`src/rtl/prng_word_buffer.sv`:
```
// Prefetch FIFO between the xoshiro generator and the bus: keeps DEPTH words
// buffered and serves byte/halfword/word reads from the oldest entry.
module prng_word_buffer #(
  parameter int DEPTH = 4
) (
  input  logic                       clk,
  input  logic                       rst_n,
  output logic                       prng_next,
  input  logic [31:0]                prng_rnd,
  input  logic                       prng_busy,
  input  logic                       flush,
  input  logic                       rd_req,
  input  logic [1:0]                 rd_width,
  output logic                       rd_ack,
  output logic [31:0]                rd_data,
  output logic [$clog2(DEPTH):0]     level
);

  localparam int AW = $clog2(DEPTH);

  localparam logic [AW+1:0] DEPTH_W  = (AW+2)'(DEPTH);
  localparam logic [AW-1:0] PTR_ONE  = AW'(1);
  localparam logic [AW:0]   LVL_ONE  = (AW+1)'(1);
  localparam logic [AW:0]   LVL_ZERO = '0;

  localparam logic [1:0] WIDTH_BYTE = 2'b00;
  localparam logic [1:0] WIDTH_HALF = 2'b01;

  logic [31:0]   mem [DEPTH];
  logic [AW-1:0] wr_ptr_reg;
  logic [AW-1:0] rd_ptr_reg;
  logic [AW:0]   level_reg;
  logic          pending_reg;
  logic          rd_ack_reg;
  logic [31:0]   rd_data_reg;

  logic [AW+1:0] committed;
  logic          push;
  logic          pop;
  logic [31:0]   head_word;
  logic [31:0]   head_masked;
  logic [AW:0]   level_next;
  logic [AW-1:0] wr_ptr_next;
  logic [AW-1:0] rd_ptr_next;

  // Credit counts words already stored plus the one possibly in flight;
  // a pop in this cycle does not free a slot until the next one.
  assign committed = {1'b0, level_reg} + {{(AW+1){1'b0}}, pending_reg};
  assign prng_next = rst_n & ~prng_busy & ~flush & (committed < DEPTH_W);

  assign push = pending_reg & ~flush;
  assign pop  = rd_req & ~rd_ack_reg & (level_reg != LVL_ZERO) & ~flush;

  assign head_word = mem[rd_ptr_reg];

  always_comb begin
    head_masked = head_word;
    case (rd_width)
      WIDTH_BYTE: head_masked = {24'h0, head_word[7:0]};
      WIDTH_HALF: head_masked = {16'h0, head_word[15:0]};
      default:    head_masked = head_word;
    endcase
  end

  always_comb begin
    level_next  = level_reg;
    wr_ptr_next = wr_ptr_reg;
    rd_ptr_next = rd_ptr_reg;
    if (push) begin
      wr_ptr_next = wr_ptr_reg + PTR_ONE;
    end
    if (pop) begin
      rd_ptr_next = rd_ptr_reg + PTR_ONE;
    end
    case ({push, pop})
      2'b10:   level_next = level_reg + LVL_ONE;
      2'b01:   level_next = level_reg - LVL_ONE;
      default: level_next = level_reg;
    endcase
  end

  // Storage has no reset so it can map onto distributed/block RAM.
  always_ff @(posedge clk) begin
    if (push) begin
      mem[wr_ptr_reg] <= prng_rnd;
    end
  end

  always_ff @(posedge clk or negedge rst_n) begin
    if (!rst_n) begin
      wr_ptr_reg  <= '0;
      rd_ptr_reg  <= '0;
      level_reg   <= '0;
      pending_reg <= 1'b0;
      rd_ack_reg  <= 1'b0;
      rd_data_reg <= '0;
    end else begin
      pending_reg <= prng_next;
      rd_ack_reg  <= pop;
      if (pop) begin
        rd_data_reg <= head_masked;
      end
      if (flush) begin
        wr_ptr_reg <= '0;
        rd_ptr_reg <= '0;
        level_reg  <= '0;
      end else begin
        wr_ptr_reg <= wr_ptr_next;
        rd_ptr_reg <= rd_ptr_next;
        level_reg  <= level_next;
      end
    end
  end

  assign rd_ack  = rd_ack_reg;
  assign rd_data = rd_data_reg;
  assign level   = level_reg;

endmodule

```
`config.mk`:
```
export PLATFORM = asap7
export DESIGN_NAME = prng_word_buffer
export DESIGN_NICKNAME = d
export VERILOG_FILES = /design/src/rtl/prng_word_buffer.sv
export SDC_FILE = /design/constraint.sdc
export NUM_CORES = 1
export LEC_CHECK = 0
export ABC_AREA = 1
export BUFFER_PORTS_ARGS = -buffer_cell BUFx4_ASAP7_75t_R
export CAP_MARGIN = 20
export CORE_MARGIN = 0.75
export CORE_UTILIZATION = 40
export CORNER = TC
export CTS_CLUSTER_DIAMETER = 20
export DETAILED_ROUTE_END_ITERATION = 16
export GPL_TIMING_DRIVEN = 0
export PLACE_DENSITY_LB_ADDON = 0.05
export SYNTH_ARGS = -nofsm -noshare
export SYNTH_HDL_FRONTEND = slang
export SYNTH_SLANG_ARGS = --single-unit
```
`constraint.sdc`:
```
# times in ps, capacitances in fF
create_clock -name clk -period 695 [get_ports clk]
set_clock_uncertainty 10 [all_clocks]
set_input_delay 69.5 -clock clk [delete_from_list [all_inputs] [get_ports clk]]
set_output_delay 69.5 -clock clk [all_outputs]
set_load 0.5 [all_outputs]
```
=== Word level (Yosys, flattened, before mapping) ===
Memory sizes are Yosys's and may differ from the RTL's.
Cells that the tools add are included.

* Bits in writable memories: 128
* Memories: 1
* Register bits after elaboration: 41

* Magnitude comparators: 1
* Reduce and logical (&&, ||, !) cells: 5
* Bitwise logic cells: 10
* Muxes and demuxes: 9
* $add $sub $neg: 5
* Equal/unequal tests: 3

{| class="wikitable"
|+ Memory list
! memory !! depth !! bits a word !! read ports !! clocked after Yosys merged registers in !! wr ports !! line !! RTL
|-
| mem || 4 || 32 || 1 || 0 || 1 || 29 || <nowiki>logic [31:0] mem [DEPTH];</nowiki>
|}

{| class="wikitable"
|+ Operator list
! cell !! number
|-
| 32-bit one-hot mux with 2 select lines || 1
|-
| 2-bit two-way mux || 4
|-
| 1-bit bitwise AND || 7
|-
| 3-bit one-hot mux with 2 select lines || 1
|-
| 3-bit nonzero test || 2
|-
| 2-bit by 1-bit adder with 2-bit output, second input constant || 2
|-
| 3-bit by 1-bit adder with 4-bit output || 1
|-
| 2-bit by 1-bit equality test with 1-bit output, second input constant || 2
|-
| 4-bit by 3-bit < comparator with 1-bit output, second input constant || 1
|-
| 2-bit nonzero test || 2
|-
| 3-bit by 1-bit adder with 3-bit output, second input constant || 1
|-
| 3-bit two-way mux || 1
|-
| 1-bit NOT || 3
|-
| 3-bit by 1-bit subtractor with 3-bit output, second input constant || 1
|-
| 2-bit equality test, second input constant || 1
|-
| 2-bit logical NOT || 1
|-
| 1-bit two-way mux || 2
|}

=== Logic depth before layout (Yosys ltp) ===
Gate-level depths: netlist of run 1.

* Depth after elaboration: 7
* Mapped depth: 8

=== Least setup slack after synthesis of run 1 ===
Ideal clock, no wire load.

* Kind: flip-flop to flip-flop
* Start: register level_reg[0] (netlist: level[0])
* End: register rd_data_reg[10] (netlist: rd_data[10])
* Data arrival time: 218.1 ps
* Period minus slack after synthesis: 255.1 ps
* Stages on the path, launching flop included: 8
* Path buffers: 1
* Slack: 439.9 ps
* Cell sequence: DFFASRHQNx1 -> NAND2x2 -> NOR2x2 -> NOR2x2 -> BUFx6f -> OAI21x1 -> AO21x1 -> OAI21x1

* Word-level cells in the longest chain between the ends: 3

{| class="wikitable"
|+ Ends and longest elaborated chain
! item !! line !! RTL
|-
| from (decl) || 32 || <nowiki>logic [AW:0] level_reg;</nowiki>
|-
| from (signal assigned) || 110 || <nowiki>level_reg <= level_next;</nowiki>
|-
| 3-bit nonzero test || 52 || <nowiki>assign pop = rd_req & ~rd_ack_reg & (level_reg != LVL_ZERO) & ~flush;</nowiki>
|-
| 1-bit bitwise AND (2 in series) || 52 ||
|-
| to (signal assigned) || 101 || <nowiki>rd_data_reg <= head_masked;</nowiki>
|-
| to (decl) || 35 || <nowiki>logic [31:0] rd_data_reg;</nowiki>
|}

No other way between the ends.
A chain may end at the register's enable or synchronous reset.

=== Worst setup path in the final report of run 1 ===
* Start: register level_reg[0] (netlist: level[0])
* End: output port prng_next

* Word-level cells in the longest chain between the ends: 3

{| class="wikitable"
|+ Ends and longest elaborated chain
! item !! line !! RTL
|-
| 3-bit by 1-bit adder with 4-bit output || 48 || <nowiki>assign committed = {1'b0, level_reg} + {{(AW+1){1'b0}}, pending_reg};</nowiki>
|-
| 4-bit by 3-bit < comparator with 1-bit output || 49 || <nowiki>assign prng_next = rst_n & ~prng_busy & ~flush & (committed < DEPTH_W);</nowiki>
|-
| 1-bit bitwise AND || 49 ||
|-
| to (decl) || 8 || <nowiki>output logic prng_next,</nowiki>
|}

No other way between the ends.

==> out/results.md, run 1 <==
### GRT
* 3.61 mm — wire length of the first global-routing pass
* 9.42% — total routing resource utilization after global routing
* 43 — largest net degree at the start of global routing
* 19.3% — global routing M3 resource utilization
* 2.24% — M4 track demand over resource in global routing
* 22.5% — GRT M2 Usage
* M2 — layer with the highest usage
* 0 — sum of overflow across all layers after global routing
* 6773 — vias in the first global route

### Place
* 75 — count of input and output buffers
* 0.544 — gpl congestion
* 1.60 mm — detailed-placement wirelength estimate

### Route
* 2.35 mm — routed wire length
* 0 — residual antenna-violating net count after detailed routing
* 3 — number of detailed-routing iterations run before antenna repair
* 6.97 — Via-to-Cell Ratio
* 0 — DRC violations left
* 2.27 um — routed wire length per instance
* 103 — drt first-iter violations
* 7210 — via count

### STA
* no — RSZ-0062 raised after global routing
* 63.2% — worst relative slew slack
* 359 ps — Tmin final
* 0 — max-slew violation count
* 0 — Hold Fails Final Rpt
* 0 — total setup violations reported at the end of the flow
* 0 ps — sum of negative setup slack
* 118 ps — Worst Tran Pin Value
* 2780 MHz — fmax
* 51.7% — Period Utilization, post-route

### Run
* 0 — Maximum Capacitance Violations

### Clocking
* 87 ps — Worst-Skew Late Latency
* 169 — Sinks on Clock Net
* built — clock tree from TritonCTS
* BUFx4 — root buffer cell
* 4 — H-tree depth
* 17 — cts bufs inserted
* 2 — maximum buffer depth of the clock tree
* 0 — post-cts repair resize count
* 19 ps — clock-pin slew reported for the worst setup and hold paths after clock tree synthesis

### Power
* 8100 mW/mm2 — ratio of total power to cell area
* 1.01 mW — power consumption
* 3360 uV — maximum resistive drop on vdd
* 109 nW — leakage power of the design

### Min path
* prng_rnd[14] — worst hold path startpoint
* in2reg — worst hold-check path type

### Floorplanning
* 59 — number of core rows
* 312 um2 — full die area
* 17.7 um — Vert. Die Dim
* 40.7% — effective utilization at floorplan
* 257 um2 — area of the placeable core
* 17.7 um — Horiz. Die Dim
* 76 — I/O pin total

### Synth
* DFFHQNx1 — most common flop cell mapped by yosys
* 0.138 um2 — Avg Inst Size Synth
* 1 — number of warnings issued by yosys
* 758 — Syn Inst Count
* 25 — Distinct cells, synth
* 105 um2 — cell area after synthesis
* 169 — Yosys reg bits
* 50.6% — sequential area share after synthesis
* 24.3% — share of synthesized flip-flops with an asynchronous set or reset

### Worst setup path
* 74 ps — critical path's largest stage delay
* rd_ptr_reg[1] — worst reg2reg startpoint
* register — type of origin of the critical path
* DFFASRHQNx1 — slowest stage cell on the critical path
* 616 ps — endpoint required time on the critical path
* 3 — Max FO, Critical Path
* NOR2x1 -> NAND2x1 -> AND5x1 -> BUFx4 — cell chain of the critical path
* primary output — kind of end point of the critical path
* 280 ps — CP Data Arrival Time
* reg2out — crit path kind
* level[0] — launching element of the worst setup path

### Final layout
* 20.2% — fraction of layout cells with a size suffix above 1
* 0 — number of antenna cells inserted
* 1320 — layout filler cell count
* 44.5 um2 — area occupied by multi-input gates
* 52.9 um2 — area taken by flip-flops and latches
* 128 — flip-flop count of the largest register after layout
* 942 — Final nets
* 19.4% — area growth from synthesis to layout

### Outcome
* complete, no violations — result of the run

[cells by family (layout without fill, tap and decap cells)]
family	count (synthesis)	in the layout	share of synthesized area, %
AOI/OAI and AO/OA	331	331	28.8
DFF	169	169	50.6
and+or+nand+nor	156	156	13.7
buffers and inverters	100	218	6.80
other	1	41	0.0418
xor gates and xnor gates	1	1	0.153
[layer usage]
| metal | up-vias | wire, um |
|---|---|---|
| M7 | - | 0 |
| M6 | 0 | 0 |
| M5 | 0 | 44 |
| M4 | 53 | 167 |
| M3 | 351 | 1160 |
| M2 | 4028 | 972 |
| M1 | 2778 | - |
[metrics by stage]
| step | cell area, um2 | cells | util, % | hold WS (ps) | setup WS (ps) |
|---|---|---|---|---|---|
| final | 125 | 1034 | 48.5 | 3.13 | 336 |
| after global routing | 125 | 1034 | 48.5 | 0.0139 | 324 |
| after CTS | 124 | 1024 | 48.3 | 1.04 | 333 |
| after detailed placement | 117 | 991 | 45.6 | 46.7 | 392 |
| after global placement | 117 | 991 | 45.6 | 46.5 | 393 |
| after floorplan | 106 | 798 | - | 38.3 | 440 |
[Yosys cell counts, types with 3 or more instances]
| cell | number | area [um2] |
|---|---|---|
| BUFx2 | 32 | 2.33 |
| DFFHQNx1 | 128 | 37.3 |
| DFFASRHQNx1 | 41 | 15.5 |
| AO21x1 | 292 | 25.5 |
| OAI21x1 | 35 | 4.08 |
| BUFx3 | 7 | 0.612 |
| NOR2x2 | 3 | 0.437 |
| BUFx6f | 13 | 1.90 |
| INVx1 | 44 | 1.92 |
| AND3x1 | 6 | 0.525 |
| NOR2x1 | 135 | 11.8 |
[area by class of cell]
type,instances,share of cell area (%)
clock inverter,11,1.41
multi-input combinational,488,35.7
clock buffer,21,3.89
buffer,53,3.97
tap,118,2.76
sequential,169,42.3
tie,41,1.44
inverter,47,1.73
timing repair buffer,86,6.77
[placed cells by master, fill, tap and decap left out, types with 2 or more instances in the layout]
master,netlist,final
OA21x2,2,2
NOR2x2,3,3
BUFx4,0,76
DFFHQNx1,128,128
BUFx24,0,3
INVx4,1,2
NOR3x1,2,2
OAI21x1,35,35
INVx1,44,44
BUFx10,0,16
OR3x1,2,2
AO21x1,292,292
AOI21x1,2,2
BUFx6f,13,13
BUFx2,32,43
DFFASRHQNx1,41,41
BUFx3,7,7
AND3x1,6,6
INVx6,0,4
NAND2x1,2,2
INVx3,2,2
NOR2x1,135,135
INVx8,0,3
AND2x2,2,2
TIEHIx1,1,41
NAND2x2,2,2
[timing repair]
action                                 4_1_cts  5_1_grt
setup buffers                                0        0
endpoints found under the hold margin       41       21
hold buffers                                 1       10
setup endpoints to repair                    0        0
[report_power, final]
part	switching [mW]	internal, mW
clock network	0.128	0.160
logic	0.113	0.162
registers	0.0531	0.395
[path summary, 6_finish.rpt]
check / cells past startpoint / endpoint / slack [ps]
max in group asynchronous: 2 / rd_data[27] / 630
worst min register to register: 1 / rd_data[9] / 46
min in group asynchronous: 2 / rd_data[8] / 5
worst max register to register: 6 / rd_data[30] / 404
worst max-delay path: 4 / prng_next / 336
worst min-delay path: 2 / mem[2][14] / 3
[worst max-delay path: cells and delay by family (launching register included)]
family	cells	cell delay, ps
AND/OR/NAND/NOR	3	91
buffers and inverters	1	27
flip-flops	1	74
No activity file was read; power rests on OpenSTA's default activity.
==> inputs of run 2 (changes only) <==
Settings changed: ABC_AREA 1 to 0.
Clock period 695 ps to 315 ps, I/O delays scaled along.
==> run 2 against run 1 <==
  * Global-route usage up 0.47 points
  * Die area up 4.4%
  * Clock power increased by 120%
  * Total power is 83% higher
  * Critical path depth increased by 3
  * Wire length rose by 12%
  * Via count grew 11%
  * Critical endpoint is now rd_data[15]
  * Setup slack worse by 320 ps
  * Synthesized area rose by 4.8%
==> out/results.md, run 2 <==
### Synth
* 143 x AO21x1, 128 x DFFHQNx1, 107 x INVx1, 105 x NOR2x1, 79 x OA211x2 — Post-synth top cells, was 292 x AO21x1, 135 x NOR2x1, 128 x DFFHQNx1, 44 x INVx1, 41 x DFFASRHQNx1
* 24.3% — share of synthesized flip-flops with an asynchronous set or reset, unchanged
* 28 — Distinct cells, synth, was 25
* DFFHQNx1 — most common flop cell mapped by yosys, unchanged
* DFFHQNx1 — cell type with the highest aggregate area in the netlist, unchanged
* 169 — Yosys reg bits, unchanged
* DFFHQNx1 34%, DFFASRHQNx1 14%, AO21x1 11%, OA211x2 8.4%, NOR2x1 8.4% — biggest area contributors in the synthesized netlist, was DFFHQNx1 36%, AO21x1 24%, DFFASRHQNx1 15%, NOR2x1 11%, OAI21x1 3.9%
* 110 um2 — cell area after synthesis, was 105 um2
* 34.1% — fraction of synthesized cell area taken by the top area cell type, was 35.7%
* AO21x1 — cell with the most instances after synthesis, unchanged
* 1 — number of warnings issued by yosys, unchanged
* 0.132 um2 — Avg Inst Size Synth, was 0.138 um2
* 48.2% — sequential area share after synthesis, was 50.6%
* 829 — Syn Inst Count, was 758

### STA
* 0 — total setup violations reported at the end of the flow, unchanged
* 0 — max-slew violation count, unchanged
* 303 ps — Tmin final
* 0 — Hold Fails Final Rpt, unchanged
* 0 ps — sum of negative setup slack, unchanged
* 3300 MHz — fmax
* no — RSZ-0062 raised after global routing, unchanged
* 3.52 ps — Hold Worst Slack, was 3.13 ps
* 203 ps — Worst Tran Pin Value, was 118 ps
* 36.5% — worst relative slew slack, was 63.2%
* 96.2% — Period Utilization, post-route

### Route
* 2.22 um — routed wire length per instance, was 2.27 um
* 0 — residual antenna-violating net count after detailed routing, unchanged
* 8022 — via count, was 7210
* 138 — drt first-iter violations, was 103
* 0 — DRC violations left, unchanged
* 6.82 — Via-to-Cell Ratio, was 6.97
* 5 — number of detailed-routing iterations run before antenna repair, was 3
* 2.62 mm — routed wire length, was 2.35 mm

### Final layout
* 1177 — post-route insts no fill, was 1034
* 143 x AO21x1, 128 x BUFx2, 128 x DFFHQNx1, 107 x INVx1, 105 x NOR2x1 — most used cells in the layout excluding fill and tap cells, was 292 x AO21x1, 135 x NOR2x1, 128 x DFFHQNx1, 76 x BUFx4, 44 x INVx1
* 1536 — layout filler cell count, was 1320
* 33.6% — fraction of layout cells with a size suffix above 1, was 20.2%
* 0 — number of antenna cells inserted, unchanged
* 1081 — Final nets, was 942
* 135 um2 — area of all placed cells without fillers, was 125 um2
* AO21x1 — most frequent standard cell in the layout excluding fill and tap cells, unchanged
* 22.9% — area growth from synthesis to layout, was 19.4%
* 128 — flip-flop count of the largest register after layout, unchanged

### Outcome
* complete, no violations — result of the run, unchanged

### Clocking
* 85 ps — Worst-Skew Late Latency, was 87 ps
* 2 — maximum buffer depth of the clock tree, unchanged
* 169 — Sinks on Clock Net, unchanged
* 18 ps — clock-pin slew reported for the worst setup and hold paths after clock tree synthesis, was 19 ps
* built — clock tree from TritonCTS, unchanged
* 17 — cts bufs inserted, unchanged
* BUFx4 — root buffer cell, unchanged
* 4 — H-tree depth, unchanged

### GRT
* 42 — largest net degree at the start of global routing, was 43
* 1.95% — M4 track demand over resource in global routing, was 2.24%
* 20.2% — global routing M3 resource utilization, was 19.3%
* 9.89% — total routing resource utilization after global routing, was 9.42%
* 24.1% — GRT M2 Usage, was 22.5%
* 0 — sum of overflow across all layers after global routing, unchanged
* 7388 — vias in the first global route, was 6773
* 3.97 mm — wire length of the first global-routing pass, was 3.61 mm
* M2 — layer with the highest usage, unchanged

### Min path
* in2reg — worst hold-check path type, unchanged

### Worst setup path
* 10 — Max FO, Critical Path, was 3
* 353 ps — CP Data Arrival Time, was 280 ps
* 12 ps — slack of the worst reg-to-reg path, was 404 ps
* register — kind of end point of the critical path, was primary output
* reg2reg — crit path kind, was reg2out
* 365 ps — endpoint required time on the critical path, was 616 ps
* register — type of origin of the critical path, unchanged

### Floorplanning
* 18.1 um — Horiz. Die Dim, was 17.7 um
* 76 — I/O pin total, unchanged
* 61 — number of core rows, was 59
* 272 um2 — area of the placeable core, was 257 um2
* 326 um2 — full die area, was 312 um2
* 18.1 um — Vert. Die Dim, was 17.7 um
* 40.3% — effective utilization at floorplan, was 40.7%

### Place
* 75 — count of input and output buffers, unchanged
* 0.553 — gpl congestion, was 0.544
* 1066 — number of placed instances with taps included, was 991
* 1.74 mm — detailed-placement wirelength estimate, was 1.60 mm
* 123 um2 — cell area after placement, was 117 um2

### Power
* 1.85 mW — power consumption, was 1.01 mW
* 122 nW — leakage power of the design, was 109 nW
* 5530 uV — maximum resistive drop on vdd, was 3360 uV
* 13800 mW/mm2 — ratio of total power to cell area, was 8100 mW/mm2

### Run
* 0 — Maximum Capacitance Violations, unchanged

run 2: changes by cell type after synthesis, sizes merged, moves of 9 or more:
| cell | previous run | this run |
|---|---|---|
| AO21 | 292 | 143 |
| OA211 | 0 | 79 |
| NAND2 | 4 | 68 |
| INV | 47 | 108 |
| AND4 | 0 | 33 |
| NOR2 | 138 | 105 |
| OAI21 | 35 | 4 |
| BUF | 53 | 66 |
| OA21 | 2 | 13 |
| OAI22 | 0 | 9 |
| OR3 | 2 | 11 |
run 2: stage by stage:
| stage | worst slack [ps] | utilization [%] |
|---|---|---|
| final | 12.0 | 49.5 |
| after floorplan | 48.5 | - |
| after global placement | 14.4 | 45.0 |
| after global routing | 2.87 | 49.5 |
| after detailed placement | 15.5 | 45.0 |
| after CTS | 2.62 | 49.3 |
run 2: layout make-up:
| class | count | area [um2] | share of cell area, % |
|---|---|---|---|
| plain buffers | 66 | 5.54 | 4.11 |
| clock buffers | 27 | 5.86 | 4.35 |
| clock inverters | 5 | 0.423 | 0.314 |
| inverters | 108 | 4.74 | 3.52 |
| multi-input cells | 485 | 46.5 | 34.5 |
| flip-flops and latches | 169 | 52.9 | 39.2 |
| well taps | 122 | 3.56 | 2.64 |
| tie cells | 41 | 1.79 | 1.33 |
| repair buffers | 154 | 13.5 | 9.99 |
run 2: where the power goes:
group	total (mW)	switching [mW]	internal (mW)
clock network	0.646	0.249	0.397
logic	0.383	0.147	0.236
registers	0.825	0.0574	0.768
run 2: kinds of logic after synthesis:
group,share of synthesized area (%)
compound gates,22.8
simple gates,19.1
buf+inv,9.31
flops,48.2
xor+xnor,0.585
other cells,0.0399
run 2: worst paths after layout:
kind / from / end / cells past startpoint
worst max-delay path: level[1] / rd_data[15] / 7
worst min-delay path: prng_rnd[9] / mem[3][9] / 4
worst max register to register: level[1] / rd_data[15] / 7
worst min register to register: rd_data[10] / rd_data[10] / 1
max in group asynchronous: rst_n / rd_data[18] / 4
min in group asynchronous: rst_n / level[1] / 4
run 2: metal layers:
| layer | vias up | routed length (um) | part of all wire [%] |
|---|---|---|---|
| M1 | 3141 | - | - |
| M2 | 4514 | 1140 | 43 |
| M3 | 299 | 1300 | 50 |
| M4 | 68 | 126 | 4.8 |
| M5 | 0 | 49 | 1.9 |
| M6 | 0 | 0 | 0 |
| M7 | - | 0 | 0 |
run 2: critical path, cell delays in order, from the launching register on:
cell	delay (ps)
DFFASRHQNx1	62
BUFx6f	26
AND3x1	18
OR3x2	50
INVx2	17
BUFx6f	24
OAI21x1	38
OAI22x1	28
run 2: repair_timing:
action	4_1_cts	5_1_grt
hold buffers	72	5
endpoints found under the setup margin	1	9
gates resized for setup	1	2
setup buffers	1	1
hold endpoints to repair	174	10
pin swaps	0	0
==> inputs of run 3 (changes only) <==
Settings changed: RECOVER_POWER from default to 25.
Clock period 315 ps to 300 ps, I/O delays scaled along.
==> run 3 against run 2 <==
  * Core utilization rose by 0.87 points
  * Register-to-register slack barely moved
  * Design area rose by 1.8%
  * Critical path depth fell by 3
  * Die area did not move
  * Via count rose by 2.4%
  * Sequential cell count did not move
  * Setup slack got worse by 1.8 ps
  * Combinational power rose by 6.5%
  * Total power rose by 5.4%
  * First-iteration DRC count fell by 12%
==> out/results.md, run 3 (synthesized netlist as in run 2, its figures left out) <==
### STA
* 206 ps — Worst Tran Pin Value, was 203 ps
* 3.36 ps — Hold Worst Slack, was 3.52 ps
* 0 ps — sum of negative setup slack, unchanged
* 35.6% — worst relative slew slack, was 36.5%
* 10.2 ps — final setup slack of the worst path, was 12.0 ps
* 3450 MHz — fmax
* 290 ps — Tmin final
* 0 — max-slew violation count, unchanged
* 0 — total setup violations reported at the end of the flow, unchanged
* 0 — Hold Fails Final Rpt, unchanged
* 96.6% — Period Utilization, post-route

### Place
* 123 um2 — cell area after placement, unchanged
* 1066 — number of placed instances with taps included, unchanged
* 75 — count of input and output buffers, unchanged
* 0.553 — gpl congestion, unchanged
* 1.74 mm — detailed-placement wirelength estimate, unchanged
* 0.541 ps — Worst Setup Slack post-DPL, was 15.5 ps

### Run
* 0 — Maximum Capacitance Violations, unchanged

### Worst setup path
* 13 ps — slack of the worst reg-to-reg path, was 12 ps
* primary output — kind of end point of the critical path, was register
* reg2out — crit path kind, was reg2reg
* 250 ps — CP Data Arrival Time, was 353 ps
* 7 — Max FO, Critical Path, was 10
* register — type of origin of the critical path, unchanged
* 260 ps — endpoint required time on the critical path, was 365 ps

### Final layout
* 137 um2 — area of all placed cells without fillers, was 135 um2
* 145 x BUFx2, 143 x AO21x1, 128 x DFFHQNx1, 107 x INVx1, 105 x NOR2x1 — most used cells in the layout excluding fill and tap cells, was 143 x AO21x1, 128 x BUFx2, 128 x DFFHQNx1, 107 x INVx1, 105 x NOR2x1
* 50.4% — fraction of the core area covered by cells at the end of the flow, was 49.5%
* 1108 — Final nets, was 1081
* 35.3% — fraction of layout cells with a size suffix above 1, was 33.6%
* 52.9 um2 — area taken by flip-flops and latches, unchanged
* 0 — number of antenna cells inserted, unchanged
* 1536 — layout filler cell count, unchanged
* 46.7 um2 — area occupied by multi-input gates, was 46.5 um2
* BUFx2 — most frequent standard cell in the layout excluding fill and tap cells, was AO21x1
* 25.1% — area growth from synthesis to layout, was 22.9%
* 128 — flip-flop count of the largest register after layout, unchanged
* 1204 — post-route insts no fill, was 1177

### Clocking
* 169 — Sinks on Clock Net, unchanged
* 2 — maximum buffer depth of the clock tree, unchanged
* built — clock tree from TritonCTS, unchanged
* 17 — cts bufs inserted, unchanged
* 17 ps — clock-pin slew reported for the worst setup and hold paths after clock tree synthesis, was 18 ps
* 4 — H-tree depth, unchanged
* 86 ps — Worst-Skew Late Latency, was 85 ps
* BUFx4 — root buffer cell, unchanged

### Power
* 34.7% — relative contribution of the clock network to total power, was 34.8%
* 20.9% — Comb pwr share, was 20.7%
* 0.479 mW — switching power summed over all nets, was 0.453 mW
* 44.4% — part of the power in registers, was 44.5%
* 1.47 mW — internal cell power, was 1.40 mW
* 14200 mW/mm2 — ratio of total power to cell area, was 13800 mW/mm2
* 1.95 mW — power consumption, was 1.85 mW
* 24.5% — switching share of power, about the same
* 5790 uV — maximum resistive drop on vdd, was 5530 uV
* 125 nW — leakage power of the design, was 122 nW

### Route
* 121 — drt first-iter violations, was 138
* 6.82 — Via-to-Cell Ratio, about the same
* 0 — residual antenna-violating net count after detailed routing, unchanged
* 2.19 um — routed wire length per instance, was 2.22 um
* 3 — number of detailed-routing iterations run before antenna repair, was 5
* 8214 — via count, was 8022
* 0 — DRC violations left, unchanged
* 2.64 mm — routed wire length, was 2.62 mm

### Floorplanning
* 40.3% — effective utilization at floorplan, unchanged
* 272 um2 — area of the placeable core, unchanged
* 76 — I/O pin total, unchanged
* 18.1 um — Horiz. Die Dim, unchanged
* 61 — number of core rows, unchanged
* 326 um2 — full die area, unchanged
* 18.1 um — Vert. Die Dim, unchanged

### GRT
* 3.99 mm — wire length of the first global-routing pass, was 3.97 mm
* 0 — sum of overflow across all layers after global routing, unchanged
* 9.91% — total routing resource utilization after global routing, was 9.89%
* 42 — largest net degree at the start of global routing, unchanged
* 7438 — vias in the first global route, was 7388

### Outcome
* complete, no violations — result of the run, unchanged

### Min path
* in2reg — worst hold-check path type, unchanged

## run 3: changes by cell type in the layout (fill, tap and decap cells not counted)
cell,before,now
BUFx4f,2,1
BUFx2,128,145
BUFx6f,5,7
BUFx3,14,23
AND5x2,0,1
AND5x1,2,1
## run 3: path summary, 6_finish.rpt
| kind | to | startpoint | cells past startpoint |
|---|---|---|---|
| min in group asynchronous | level[1] | rst_n | 4 |
| hold / removal | mem[3][29] | prng_rnd[29] | 4 |
| max in group asynchronous | rd_data[18] | rst_n | 4 |
| setup reg to reg | mem[3][12] | wr_ptr_reg[0] | 6 |
| setup / recovery | prng_next | level[1] | 4 |
| hold reg to reg | rd_data[15] | rd_data[15] | 1 |
## run 3: area by class of cell
| type | instances | share of cell area, % |
|---|---|---|
| timing repair buffer | 181 | 11.4 |
| inverter | 108 | 3.46 |
| clock inverter | 5 | 0.308 |
| sequential | 169 | 38.6 |
| multi-input combinational | 485 | 34.0 |
| buffer | 66 | 4.07 |
| clock buffer | 27 | 4.27 |
| tap | 122 | 2.59 |
| tie | 41 | 1.31 |
## run 3: worst max-delay path: stages (launching register included)
cell         delay (ps)
DFFASRHQNx1          62
BUFx6f               25
OR3x1                31
AND5x2               30
BUFx6f               17
## run 3: layer usage
metal / wire length (um) / up-vias / GRT usage, %
M1: - / 3195 / -
M2: 1160 / 4622 / 24.1
M3: 1310 / 329 / 20.3
M4: 128 / 68 / 1.95
M5: 45 / 0 / 2.00
M6: 0 / 0 / 0
M7: 0 / - / 0
## run 3: timing repair
item | in CTS | in global routing
pin swaps | 0 | 3
resized for setup | 3 | 5
setup buffers | 5 | 5
hold endpoints to repair | 188 | 33
endpoints found under the setup margin | 9 | 36
hold buffers | 80 | 16
## run 3: power by group through the flow
stage | combinational, mW | sequential (mW) | clock (mW)
after floorplan | 0.251 | 0.882 | 0
after global placement | 0.386 | 0.887 | 0
after detailed placement | 0.386 | 0.888 | 0
after CTS | 0.407 | 0.868 | 0.685
after global routing | 0.432 | 0.872 | 0.704
final | 0.408 | 0.867 | 0.679
